<file path="config.mk">
export PLATFORM = asap7
export DESIGN_NAME = kn_fifo_writer
export DESIGN_NICKNAME = d
export VERILOG_FILES = /design/src/rtl/kn_fifo_writer.sv
export SDC_FILE = /design/constraint.sdc
export NUM_CORES = 1
export LEC_CHECK = 0
export BUFFER_PORTS_ARGS = -buffer_cell BUFx2_ASAP7_75t_R
export CAP_MARGIN = 10
export CORE_ASPECT_RATIO = 0.6
export CORE_MARGIN = 1
export CORE_UTILIZATION = 55
export CORNER = WC
export CTS_CLUSTER_SIZE = 30
export DETAILED_ROUTE_END_ITERATION = 10
export GPL_TIMING_DRIVEN = 0
export PLACE_DENSITY_LB_ADDON = 0.1
export SYNTH_ARGS = -nofsm -noshare
export SYNTH_HDL_FRONTEND = slang
export SYNTH_SLANG_ARGS = --single-unit
</file>
<file path="constraint.sdc">
# times in ps, capacitances in fF
create_clock -name clk -period 785 [get_ports clk]
set_input_delay 157 -clock clk [delete_from_list [all_inputs] [get_ports clk]]
set_output_delay 157 -clock clk [all_outputs]
set_load 2 [all_outputs]
</file>
<file path="src/rtl/kn_fifo_writer.sv">
// kn_fifo_writer: spreads incoming KN rows round-robin over PARA_BLOCKS FIFOs,
// zero-padding a short final group so every transfer ends on a lane boundary.
module kn_fifo_writer #(
  parameter int NUM_PES          = 16,
  parameter int DATA_TYPE        = 16,
  parameter int PARA_BLOCKS      = 4,
  parameter int LOG2_PARA_BLOCKS = 2,
  parameter int ROW_CNT_W        = 16
) (
  input  logic                           clk,
  input  logic                           rst_n,
  input  logic                           i_start,
  input  logic                           i_KN_valid,
  input  logic [DATA_TYPE*NUM_PES-1:0]   i_KN_data,
  input  logic                           i_KN_last,
  output logic                           o_KN_ready,
  input  logic [PARA_BLOCKS-1:0]         i_fifo_KN_full,
  output logic [PARA_BLOCKS-1:0]         o_fifo_KN_wr_en,
  output logic [DATA_TYPE*NUM_PES-1:0]   o_fifo_KN_data_in,
  output logic [ROW_CNT_W-1:0]           o_row_count,
  output logic                           o_busy,
  output logic                           o_done
);

  localparam int ROW_W = DATA_TYPE * NUM_PES;
  localparam logic [LOG2_PARA_BLOCKS-1:0] LAST_LANE = LOG2_PARA_BLOCKS'(PARA_BLOCKS - 1);

  typedef enum logic [1:0] {IDLE, FILL, PAD} state_t;

  state_t                      r_state;
  logic [LOG2_PARA_BLOCKS-1:0] r_wr_ptr;
  logic [PARA_BLOCKS-1:0]      r_wr_en;
  logic [ROW_W-1:0]            r_data;
  logic [ROW_CNT_W-1:0]        r_row_count;
  logic                        r_done;

  logic [PARA_BLOCKS-1:0]      w_lane_sel;
  logic [LOG2_PARA_BLOCKS-1:0] w_ptr_next;
  logic                        w_lane_full;
  logic                        w_at_last_lane;
  logic                        w_accept;

  // One-hot decode of the pointer; doubles as the write strobe and the full-flag select.
  always_comb begin
    w_lane_sel = '0;
    for (int i = 0; i < PARA_BLOCKS; i++) begin
      if (r_wr_ptr == LOG2_PARA_BLOCKS'(i)) w_lane_sel[i] = 1'b1;
    end
  end

  assign w_lane_full    = |(i_fifo_KN_full & w_lane_sel);
  assign w_at_last_lane = (r_wr_ptr == LAST_LANE);
  assign w_ptr_next     = w_at_last_lane ? '0 : r_wr_ptr + LOG2_PARA_BLOCKS'(1);
  assign o_KN_ready     = (r_state == FILL) && !w_lane_full;
  assign w_accept       = i_KN_valid && o_KN_ready;

  always_ff @(posedge clk or negedge rst_n) begin
    if (!rst_n) begin
      r_state     <= IDLE;
      r_wr_ptr    <= '0;
      r_wr_en     <= '0;
      r_data      <= '0;
      r_row_count <= '0;
      r_done      <= 1'b0;
    end else begin
      r_wr_en <= '0;
      r_done  <= 1'b0;
      case (r_state)
        IDLE: begin
          if (i_start) begin
            r_state     <= FILL;
            r_wr_ptr    <= '0;
            r_row_count <= '0;
          end
        end
        FILL: begin
          if (w_accept) begin
            r_data      <= i_KN_data;
            r_wr_en     <= w_lane_sel;
            r_row_count <= r_row_count + ROW_CNT_W'(1);
            r_wr_ptr    <= w_ptr_next;
            // A last row on the final lane closes the group; otherwise pad it out.
            if (i_KN_last) begin
              if (w_at_last_lane) begin
                r_state <= IDLE;
                r_done  <= 1'b1;
              end else begin
                r_state <= PAD;
              end
            end
          end
        end
        PAD: begin
          if (!w_lane_full) begin
            r_data   <= '0;
            r_wr_en  <= w_lane_sel;
            r_wr_ptr <= w_ptr_next;
            if (w_at_last_lane) begin
              r_state <= IDLE;
              r_done  <= 1'b1;
            end
          end
        end
        default: r_state <= IDLE;
      endcase
    end
  end

  assign o_fifo_KN_wr_en   = r_wr_en;
  assign o_fifo_KN_data_in = r_data;
  assign o_row_count       = r_row_count;
  assign o_done            = r_done;
  assign o_busy            = (r_state != IDLE);

endmodule

</file>
-- After elaboration in Yosys (flattened, before gate mapping)
Cells that the tools add are included.
- $add $sub $neg: 2
- muxes and demuxes: 29
- eq/ne operators: 10
- bitwise logic cells: 1
- reduce and logical (&&, ||, !) cells: 14
- operator list (cell ; number):
    two-way mux 256 bit ; 2
    one-hot mux 256 bit (2 select lines) ; 1
    two-way mux 16 bit ; 2
    one-hot mux 16 bit (2 select lines) ; 1
    two-way mux 2 bit ; 10
    adder 16 x 1 -> 16 bit (second input constant) ; 1
    one-hot mux 2 bit (3 select lines) ; 2
    inequality test 2 bit (second input constant) ; 5
    two-way mux 4 bit ; 2
    one-hot mux 4 bit (2 select lines) ; 1
    two-way mux 1 bit ; 7
    equality test 2 bit (second input constant) ; 3
    AND reduction 3 bit ; 2
    nonzero test 2 bit ; 3
    AND reduction 5 bit ; 1
    AND 4 bit ; 1
    equality test 2 x 1 -> 1 bit (second input constant) ; 2
    logical NOT 2 bit ; 2
    AND reduction 4 bit ; 1
    OR reduction 4 bit ; 1
    nonzero test 3 bit ; 1
    adder 2 x 1 -> 2 bit (second input constant) ; 1
    logical AND 1 bit ; 2
    one-hot mux 1 bit (2 select lines) ; 1
    logical NOT 1 bit ; 1
- output and inout port bits: 279
- input port bits: 265
- bits in registers: 281

-- Logic depth before layout (Yosys ltp)
Gate-level depths: netlist of run 1.
- depth after elaboration: 9
- mapped depth: 8
- mapped depth without buffers: 5

-- Worst setup path before layout of run 1
OpenSTA, ideal clock, no wires.
- path type: input to output
- start point: in i_fifo_KN_full[2]
- end point: out o_KN_ready
- path buffers: 1
- arrival: 353.5 ps
- required time: 628.0 ps
- setup slack: 274.5 ps
- stages: 5
- path through: AND2x2 -> AO211x2 -> NAND2x2 -> BUFx2 -> AND2x2
- cells in the longest elaborated chain, start to end: 4
- ends and longest elaborated chain (element ; RTL line ; RTL):
    from (decl) ; 17 ; input logic [PARA_BLOCKS-1:0] i_fifo_KN_full,
    AND 4 bit ; 51 ; assign w_lane_full = |(i_fifo_KN_full & w_lane_sel);
    OR reduction 4 bit ; 51 ;
    logical NOT 1 bit ; -- ;
    logical AND 1 bit ; 54 ; assign o_KN_ready = (r_state == FILL) && !w_lane_full;
    to (decl) ; 16 ; output logic o_KN_ready,
No other way between the ends.

-- Worst setup path after layout of run 1
- start point: reg r_wr_ptr[0]
- end point: out o_KN_ready
- cells in the longest elaborated chain, start to end: 6
- ends and longest elaborated chain (element ; RTL line ; RTL):
    from (decl) ; 31 ; logic [LOG2_PARA_BLOCKS-1:0] r_wr_ptr;
    from (signal assigned) ; 81 ; r_wr_ptr <= w_ptr_next;
    from (signal assigned) ; 97 ; r_wr_ptr <= w_ptr_next;
    equality test 2 x 1 -> 1 bit (tied with other cells) ; 47 ; if (r_wr_ptr == LOG2_PARA_BLOCKS'(i)) w_lane_sel[i] = 1'b1;
    two-way mux 1 bit ; 47 ;
    AND 4 bit (*) ; 51 ;
    OR reduction 4 bit (*) ; 51 ;
    logical NOT 1 bit (*) ; -- ;
    logical AND 1 bit (*) ; 54 ;
Every way passes the cells marked *; elsewhere a longest branch is shown, timed or not.

==> results of run 1 <==
==> state kept, by name (all words and copies together), names as in the netlist <==
signal and flops:
o_done 1, r_wr_ptr 2, o_fifo_KN_wr_en 4, o_row_count 16, r_state 2, o_fifo_KN_data_in 256
==> synth_stat cells (all sizes together) <==
master     instances
BUF              347
INV              287
DFFASRHQN        281
AO32             259
AND3              14
AO21              14
OR3               13
OA21              10
NOR2               9
AND2               6
OR4                6
AOI21              4
NAND2              4
AND5               3
AO31               3
AOI211             3
OAI21              3
OR2                3
AND4               2
AO211              2
AO22               2
OA211              1
TIEHI              1
==> cells by family after synthesis <==
logic type / count (synthesis) / synth area share, %
simple gates: 60 / 2.89
other cells: 1 / 0.0227
compound gates: 301 / 18.3
buf+inv: 634 / 23.5
flops: 281 / 55.3
==> report_power, final <==
part | leakage, nW | internal [mW] | switching (mW)
registers | 626 | 0.524 | 0.0421
clock network | 132 | 0.124 | 0.115
logic | 1820 | 0.561 | 0.494
total | 2580 | 1.21 | 0.651
==> metal layers <==
layer  GRT usage (%)  part of all wire, %
M2              31.0                   30
M3              26.4                   43
M4              7.25                   16
M5              7.31                   10
M6                 0                0.094
M7                 0                    0
==> cell type report <==
cell class	count	area, µm²
inverters	287	12.6
flip-flops and latches	281	107
repair buffers	547	41.4
tie cells	281	12.3
clock buffers	22	5.85
well taps	106	3.09
multi-input cells	361	40.9
fillers	1843	89.6
plain buffers	347	32.7
clock inverters	6	0.467
==> worst max path at each step <==
stage,slack [ps],from,endpoint,cells after the start
after global routing,79,r_wr_ptr[0],o_KN_ready,6
after floorplan,274,i_fifo_KN_full[2],o_KN_ready,5
after global placement,-285,rst_n,o_fifo_KN_data_in[38],1
after CTS,97,r_wr_ptr[0],o_KN_ready,7
final,97,r_wr_ptr[0],o_KN_ready,6
after detailed placement,189,i_fifo_KN_full[2],o_KN_ready,7
==> worst reg2reg max path, stage by stage (launching register included) <==
cell and delay, ps:
DFFASRHQNx1 105, BUFx6f 44, AND2x4 34, AO211x2 48
NAND2x2 44, BUFx2 70, BUFx2 66, AO32x1 47
BUFx3 28
==> impl_metrics.csv, run 1 <==
group,metric,value,unit
logic_synthesis,syn_avg_cell_area,0.151,µm²
clock_tree,clock_sinks,281,
flow_run,max_cap_violations,0,
critical_path,crit_type,"flip-flop to output pin",
drt,final_antenna_net_count,0,
min_path,hp-class,"input pin to async pin",
global_route,track_usage,14.4,%
floorplan,ios,544,
logic_synthesis,synth_top_area_cell,"DFFASRHQNx1",
timing,final.setup.tns,0,ps
critical_path,regToRegStartpoint,"r_wr_ptr[0]",
critical_path,worstPathRequired,628,ps
timing,rsz0062_at_grt,"false",
place,placedCellCount,2210,
timing,period_minus_slack,688,ps
critical_path,cpMostUsedCell,"BUFx2",
critical_path,path_cells,"INVx1 -> AO211x2 -> NAND2x2 -> BUFx2 -> AND2x2 -> BUFx2",
power,cellPowerDensity,7280,mW/mm²
logic_synthesis,ys_seq_elements,281,
floorplan,start_util,55.8,%
clock_tree,clockBufferDepth,3,
global_route,grt_pass1_vias,14300,
logic_synthesis,syn_area,193,µm²
drt,wl_per_cell,2.37,µm
timing,drv_slew,0,
clock_tree,clk_latency,122,ps
final_layout,final_core_util,74.1,%
timing,timing.fmax,1450,MHz
logic_synthesis,synth_seq_area_share,55.3,%
floorplan,core_area,345,µm²
drt,m3_wirelength,2300,µm
place,dp_hpwl,4230,µm
critical_path,crit_buf_inv,3,
floorplan,die_y,16.5,µm
drt,dr_wl_m4,861,µm
place,portBuffers,543,
global_route,grt_max_degree,73,
outcome,status,"finished, final reports clean",
final_layout,area_delta_synth_final,32.7,%
timing,period_share,87.6,%
place,gp_congestion,0.592,
drt,routed_wl,5310,µm
clock_tree,htreeDepth,1,
drt,m2_length,1590,µm
timing,worst_pin_slew,139,ps
final_layout,drive_gt1_share,44.5,%
critical_path,start_kind,"flip-flop",
power,finalPower,1.86,mW
clock_tree,post-cts-setup-buffers,0,
floorplan,rows,53,
final_layout,nets,2387,
clock_tree,tritoncts,"built",
critical_path,crit_path_end_kind,"output pin",
critical_path,arrival,531,ps
place,place_area,250,µm²
clock_tree,cts_resized,0,
floorplan,dieArea,432,µm²
drt,routed-via-count,15600,
drt,drt_iter0_markers,517,
floorplan,die_w,26.2,µm
timing,hold_violations,0,
final_layout,design_area,256,µm²
power,ir_worst_vdd,2.53,mV
timing,finalSetupViolations,0,
final_layout,layout_common_cells,"661 x BUFx2, 287 x INVx1, 281 x DFFASRHQNx1, 281 x TIEHIx1, 259 x AO32x1",
critical_path,slowest_delay,105,ps
clock_tree,clkSlewWorstSetupHoldPaths,23,ps
timing,setup_ws,97.2,ps
clock_tree,cts_root_buf,"BUFx8",
final_layout,mostFrequentLayoutCell,"BUFx2",
timing,maxSlewHeadroom,56.7,%
timing,hold_ws,35.8,ps
critical_path,r2r_slack,263,ps
final_layout,instances_no_fill,2238,
critical_path,critical_path.top_delay_family,"buffers and inverters",
drt,drc,0,
logic_synthesis,yosys.area.top_type_share,55.3,%
global_route,grt_pass1_wl,7760,µm
logic_synthesis,yosysWarnings,1,
place,dp_slack,189,ps
critical_path,critPathSlowestCell,"DFFASRHQNx1",
clock_tree,postCtsHoldBufs,0,
timing,finalClockSkew,11.6,ps
final_layout,diodes,0,
critical_path,reg2reg_depth,8,
power,p_leak,2580,nW
logic_synthesis,postSynthCellCount,1277,
global_route,grt_overflow,0,
logic_synthesis,synth_cell_type_count,29,
logic_synthesis,synth_area_leaders,"DFFASRHQNx1 55%, AO32x1 16%, BUFx3 9.2%",
critical_path,crit_fanout,10,
drt,routed_via_density,6.95,
critical_path,r2r_end,"o_fifo_KN_data_in[88]",
drt,dr.pass1.iters,4,
clock_tree,cts_buffers,16,
Power figures use the tool's default switching activity.
==> run 2, diff against run 1 <==
REMOVE_ABC_BUFFERS = 1   (was default)
SLEW_MARGIN = 20   (was default)
==> run 2 against run 1 <==
Total power shrank 15%. Combinational power shrank 27%. Clock-buffer cell count grew 2. Worst setup slack lost 51 ps. Core utilization shrank 7.0 points. Design area shrank 9.4%. Clock skew shrank 0.54 ps. Sequential power is essentially flat. Highest routed layer unchanged.
==> impl_metrics.csv, run 2 (synthesis results as in run 1) <==
group,metric,value,unit
place,place_area,225,µm²
global_route,grt_max_degree,59,
timing,finalClockSkew,11.1,ps
timing,final.setup.tns,0,ps
critical_path,r2r_end,"o_fifo_KN_data_in[241]",
global_route,track_usage,13.1,%
clock_tree,clk_latency,120,ps
power,seqPwrFrac,35.9,%
final_layout,largest_reg_flops,256,
place,gp_congestion,0.596,
critical_path,crit_type,"flip-flop to output pin",
floorplan,start_util,55.8,%
place,portBuffers,543,
global_route,grt_pass1_vias,12700,
power,p_comb_share,48.7,%
place,placedCellCount,1918,
power,cellPowerDensity,6840,mW/mm²
final_layout,instances_no_fill,1948,
clock_tree,clkSlewWorstSetupHoldPaths,26,ps
power,sw_frac_of_total,36.7,%
final_layout,drive_gt1_share,35.8,%
timing,finalSetupViolations,0,
timing,hold_violations,0,
critical_path,regToRegStartpoint,"r_wr_ptr[1]",
power,clkPwrFrac,15.4,%
floorplan,die_y,16.5,µm
critical_path,crit_path_end_kind,"output pin",
critical_path,start_kind,"flip-flop",
timing,timing.fmax,1350,MHz
clock_tree,htreeDepth,1,
timing,rsz0062_at_grt,"false",
drt,m3_wirelength,2000,µm
drt,dr_wl_m4,942,µm
timing,maxSlewHeadroom,39.7,%
min_path,hp-class,"input pin to async pin",
critical_path,crit_end,"o_KN_ready",
floorplan,die_w,26.2,µm
power,finalPower,1.58,mW
power,p_leak,2100,nW
drt,m2_length,1440,µm
outcome,status,"finished, final reports clean",
clock_tree,postCtsHoldBufs,0,
final_layout,mostFrequentLayoutCell,"BUFx2",
flow_run,max_cap_violations,0,
power,power.net_switching,0.582,mW
clock_tree,cts_root_buf,"BUFx8",
drt,wl_per_cell,2.51,µm
final_layout,final_core_util,67.1,%
final_layout,layout_common_cells,"545 x BUFx2, 286 x INVx1, 281 x DFFASRHQNx1, 281 x TIEHIx1, 259 x AO32x1",
floorplan,rows,53,
drt,routed_wl,4900,µm
final_layout,diodes,0,
timing,worst_pin_slew,193,ps
clock_tree,clock_sinks,281,
global_route,grt_pass1_wl,7160,µm
final_layout,fill_cells,1814,
timing,period_share,94.1,%
drt,dr.pass1.iters,4,
drt,final_antenna_net_count,0,
floorplan,core_area,345,µm²
place,dp_hpwl,3870,µm
clock_tree,tritoncts,"built",
timing,drv_slew,0,
final_layout,nets,2097,
floorplan,ios,544,
critical_path,critPathLaunch,"r_wr_ptr[1]",
timing,period_minus_slack,738,ps
drt,drt_iter0_markers,430,
critical_path,worstPathRequired,628,ps
drt,routed_via_density,7.26,
drt,routed-via-count,14100,
final_layout,area_delta_synth_final,20.2,%
power,internal_power,1.00,mW
critical_path,crit_fanout,24,
global_route,grt_overflow,0,
drt,drc,0,
floorplan,dieArea,432,µm²
critical_path,reg2reg_depth,8,
clock_tree,cts_buffers,16,
power,ir_worst_vdd,2.09,mV
final_layout,design_area,232,µm²
critical_path,r2r_slack,180,ps
critical_path,arrival,581,ps
clock_tree,clockBufferDepth,3,
[run 2: changes by cell type in the layout (fill, tap and decap cells not counted), moves of 10 or more]
| cell | delta |
|---|---|
| BUFx3 | -196 |
| BUFx2 | -116 |
| BUFx12f | -22 |
| BUFx6f | +20 |
| BUFx4f | +14 |
| BUFx10 | +10 |
[run 2: cell type report]
cell class / count / area [µm²] / area share (%)
Tie cell: 281 / 12.3 / 5.30
Sequential cell: 281 / 107 / 46.0
Inverter: 287 / 12.6 / 5.42
Timing Repair Buffer: 604 / 49.6 / 21.4
Clock inverter: 4 / 0.598 / 0.258
Tap cell: 106 / 3.09 / 1.33
Multi-Input combinational cell: 361 / 40.9 / 17.7
Clock buffer: 24 / 6.09 / 2.63
[run 2: power groups by stage]
| stage | Sequential, mW | Clock (mW) | Combinational [mW] |
|---|---|---|---|
| floorplan | 0.572 | 0 | 0.453 |
| global placement | 0.577 | 0 | 0.678 |
| detailed placement | 0.579 | 0 | 0.767 |
| CTS | 0.572 | 0.245 | 0.770 |
| global route | 0.576 | 0.254 | 0.810 |
| finish | 0.569 | 0.243 | 0.772 |
[run 2: how the worst min path moves through the flow]
| stage | to | slack, ps | cells past startpoint |
|---|---|---|---|
| 2_1_floorplan | o_row_count[15] | 107 | 3 |
| 3_3_place_gp | o_fifo_KN_data_in[231] | 99 | 2 |
| 3_5_place_dp | o_fifo_KN_data_in[54] | 100 | 2 |
| 4_1_cts | o_fifo_KN_data_in[220] | 37 | 1 |
| 5_1_grt | o_fifo_KN_data_in[220] | 34 | 1 |
| 6_report | o_fifo_KN_data_in[220] | 38 | 1 |
[run 2: metrics by stage]
| step | setup slack [ps] | hold slack (ps) |
|---|---|---|
| final | 46.5 | 37.6 |
| after global routing | 27.8 | 34.4 |
| after global placement | -955 | 98.9 |
| after CTS | 15.5 | 37.4 |
| after floorplan | -525 | 107 |
| after detailed placement | 118 | 99.6 |
[run 2: what timing repair did]
item                                    in CTS  in global routing
endpoints found under the setup margin       1                  1
setup buffers                                0                  2
pin swaps                                    0                  0
resized for setup                            1                  0
[run 2: per-layer routing]
layer	track usage, %	part of all wire [%]
M6	0	0.020
M3	22.7	41
M7	0	0
M2	27.9	29
M4	9.03	19
M5	6.37	10
[run 2: critical path, cell delays in order, from the launching register on]
cell,delay (ps)
DFFASRHQNx1,132
INVx1,47
AO211x2,56
NAND2x2,52
BUFx6f,54
BUFx10,45
AND2x2,34
BUFx2,31
==> run 3, diff against run 2 <==
ABC_AREA = 1   (was default)
CORE_ASPECT_RATIO = 1.25   (was 0.6)
CORE_UTILIZATION = 56   (was 55)
==> run 3 against run 2 <==
Core utilization is 7.9 points higher. Critical path depth grew 5. Register-to-register slack got worse by 140 ps. Worst hold slack worse by 22 ps. Critical path type is now flip-flop to flip-flop. Critical endpoint is now o_fifo_KN_data_in[113]. Largest power group unchanged.
==> impl_metrics.csv, run 3 <==
group,metric,value,unit
final_layout,seq_area,107,µm²
critical_path,critPathLaunch,"r_wr_ptr[0]",
drt,drt_iter0_markers,334,
place,place_area,252,µm²
timing,period_share,94.7,%
logic_synthesis,synth_seq_area_share,54.3,%
timing,hold_violations,0,
power,cellPowerDensity,5460,mW/mm²
logic_synthesis,synth_top_flop_cell,"DFFASRHQNx1",
logic_synthesis,synth_cell_type_count,29,
critical_path,regToRegStartpoint,"r_wr_ptr[0]",
final_layout,area_delta_synth_final,32.6,%
critical_path,worstPathRequired,886,ps
drt,drc,0,
critical_path,slowest_delay,164,ps
floorplan,rows,77,
final_layout,nets,2384,
floorplan,dieArea,430,µm²
timing,finalClockSkew,8.59,ps
critical_path,arrival,845,ps
power,ir_worst_vdd,3.63,mV
drt,wl_per_cell,2.10,µm
critical_path,reg2reg_depth,12,
timing,finalSetupViolations,0,
clock_tree,cts_root_buf,"BUFx4",
final_layout,design_area,260,µm²
clock_tree,clkSlewWorstSetupHoldPaths,23,ps
logic_synthesis,yosysWarnings,1,
place,gp_congestion,0.588,
floorplan,die_y,22.9,µm
timing,worst_pin_slew,226,ps
min_path,hp-class,"input pin to async pin",
logic_synthesis,ys_seq_elements,281,
logic_synthesis,yosys.cell_count.top_type,"INVx1",
clock_tree,tritoncts,"built",
floorplan,core_area,347,µm²
final_layout,multi_input_area,66.7,µm²
flow_run,max_cap_violations,0,
floorplan,die_w,18.7,µm
critical_path,critPathSlowestCell,"DFFASRHQNx1",
final_layout,fill_cells,1789,
final_layout,instances_no_fill,2290,
timing,period_minus_slack,744,ps
global_route,grt_overflow,0,
place,dp_hpwl,3960,µm
logic_synthesis,yosys.area.top_type_share,54.3,%
clock_tree,clockBufferDepth,3,
outcome,status,"finished, final reports clean",
final_layout,layout_common_cells,"551 x BUFx2, 296 x INVx1, 293 x OAI21x1",
drt,routed-via-count,14200,
drt,routed_via_density,6.19,
power,finalPower,1.42,mW
clock_tree,cts_resized,0,
floorplan,ios,544,
critical_path,crit_end,"o_fifo_KN_data_in[113]",
final_layout,final_core_util,75.0,%
critical_path,crit_path_end_kind,"flip-flop",
final_layout,mostFrequentLayoutCell,"BUFx2",
logic_synthesis,synth_area_leaders,"DFFASRHQNx1 54%, OAI21x1 17%, NAND2x1 13%",
logic_synthesis,syn_area,196,µm²
critical_path,crit_fanout,14,
global_route,grt_max_degree,60,
place,placedCellCount,2236,
floorplan,start_util,56.6,%
final_layout,largest_reg_flops,256,
clock_tree,clk_latency,137,ps
power,p_leak,2860,nW
timing,rsz0062_at_grt,"false",
clock_tree,cts_buffers,35,
drt,dr.pass1.iters,4,
final_layout,diodes,0,
timing,hold_ws,15.2,ps
final_layout,drive_gt1_share,30.6,%
logic_synthesis,ys_async_sr_fraction,100,%
global_route,track_usage,13.5,%
critical_path,crit_type,"flip-flop to flip-flop",
clock_tree,post-cts-setup-buffers,0,
timing,maxSlewHeadroom,29.4,%
critical_path,start_kind,"flip-flop",
logic_synthesis,postSynthCellCount,1286,
critical_path,cpMostUsedCell,"BUFx10",
clock_tree,htreeDepth,2,
logic_synthesis,synth_top_area_cell,"DFFASRHQNx1",
critical_path,r2r_end,"o_fifo_KN_data_in[113]",
logic_synthesis,syn_avg_cell_area,0.153,µm²
clock_tree,clock_sinks,281,
global_route,grt_pass1_wl,7320,µm
critical_path,path_cells,"INVx6 -> NAND3x1 -> NAND2x1 -> NOR2x2 -> NAND3x2 -> NAND2x2 -> BUFx10 -> BUFx6f -> BUFx6f -> BUFx10 -> BUFx10 -> OAI21x1",
timing,timing.fmax,1340,MHz
global_route,grt_pass1_vias,13500,
timing,drv_slew,0,
drt,routed_wl,4810,µm
clock_tree,postCtsHoldBufs,0,
logic_synthesis,synth_common_cells,"296 x INVx1, 293 x OAI21x1, 282 x NAND2x1",
critical_path,r2r_slack,41,ps
drt,final_antenna_net_count,0,
place,portBuffers,543,
run 3: changes by cell type in the layout (fill, tap and decap cells not counted), sizes merged, moves of 4 or more:
cell / change
AO32: -259
OR3: -11
AOI21: +6
OA21: -10
OAI21: +290
NAND2: +280
NOR2: +13
NOR3: +4
AND3: -13
INV: +9
BUF: +4
AO21: -10
OR4: -6
NAND3: +6
run 3: cell families after synthesis:
kind of cell | count (synthesis) | synth area share [%]
other | 1 | 0.0223
and+or+nand+nor | 329 | 15.2
AOI/OAI and AO/OA | 311 | 18.6
xor gates and xnor gates | 3 | 0.245
buffers and inverters | 361 | 11.7
DFF | 281 | 54.3
run 3: layout make-up:
class,instances,area share [%]
sequential,281,40.9
inverter,299,5.10
clock buffer,54,3.15
tap,154,1.73
timing repair buffer,578,18.7
tie,281,4.72
multi-input combinational,643,25.6
run 3: through the flow:
stage / setup TNS, ps / setup slack, ps
floorplan: -139761 / -538
global placement: -269059 / -799
detailed placement: 0 / 54.4
CTS: 0 / 45.7
global route: 0 / 16.1
finish: 0 / 41.4
run 3: worst min path at each step:
stage | from | endpoint | slack, ps | depth (start not counted)
2_1_floorplan | o_fifo_KN_data_in[0] | o_fifo_KN_data_in[0] | 79 | 1
3_3_place_gp | o_fifo_KN_data_in[231] | o_fifo_KN_data_in[231] | 81 | 1
3_5_place_dp | o_fifo_KN_data_in[12] | o_fifo_KN_data_in[12] | 82 | 1
4_1_cts | rst_n | o_fifo_KN_data_in[109] | 12 | 1
5_1_grt | rst_n | o_fifo_KN_data_in[109] | 6 | 1
6_report | rst_n | o_fifo_KN_data_in[109] | 15 | 1
run 3: critical path, delay by kind of cell (launching register included):
family | cells | cell delay [ps]
compound gates | 1 | 22
buf+inv | 6 | 273
flops | 1 | 164
simple gates | 5 | 229
run 3: power breakdown:
part | internal (mW) | switching [mW] | total, mW
clock | 0.152 | 0.112 | 0.264
sequential | 0.437 | 0.0859 | 0.524
combinational | 0.265 | 0.366 | 0.633
run 3: metal layers:
metal | vias up | GRT usage, % | part of all wire [%] | wire length, µm
M1 | 5223 | - | - | -
M2 | 7449 | 26.1 | 28 | 1330
M3 | 1104 | 26.2 | 47 | 2250
M4 | 405 | 7.23 | 16 | 757
M5 | 2 | 7.72 | 9.9 | 474
M6 | 0 | 0 | 0 | 0
M7 | - | 0 | 0 | 0
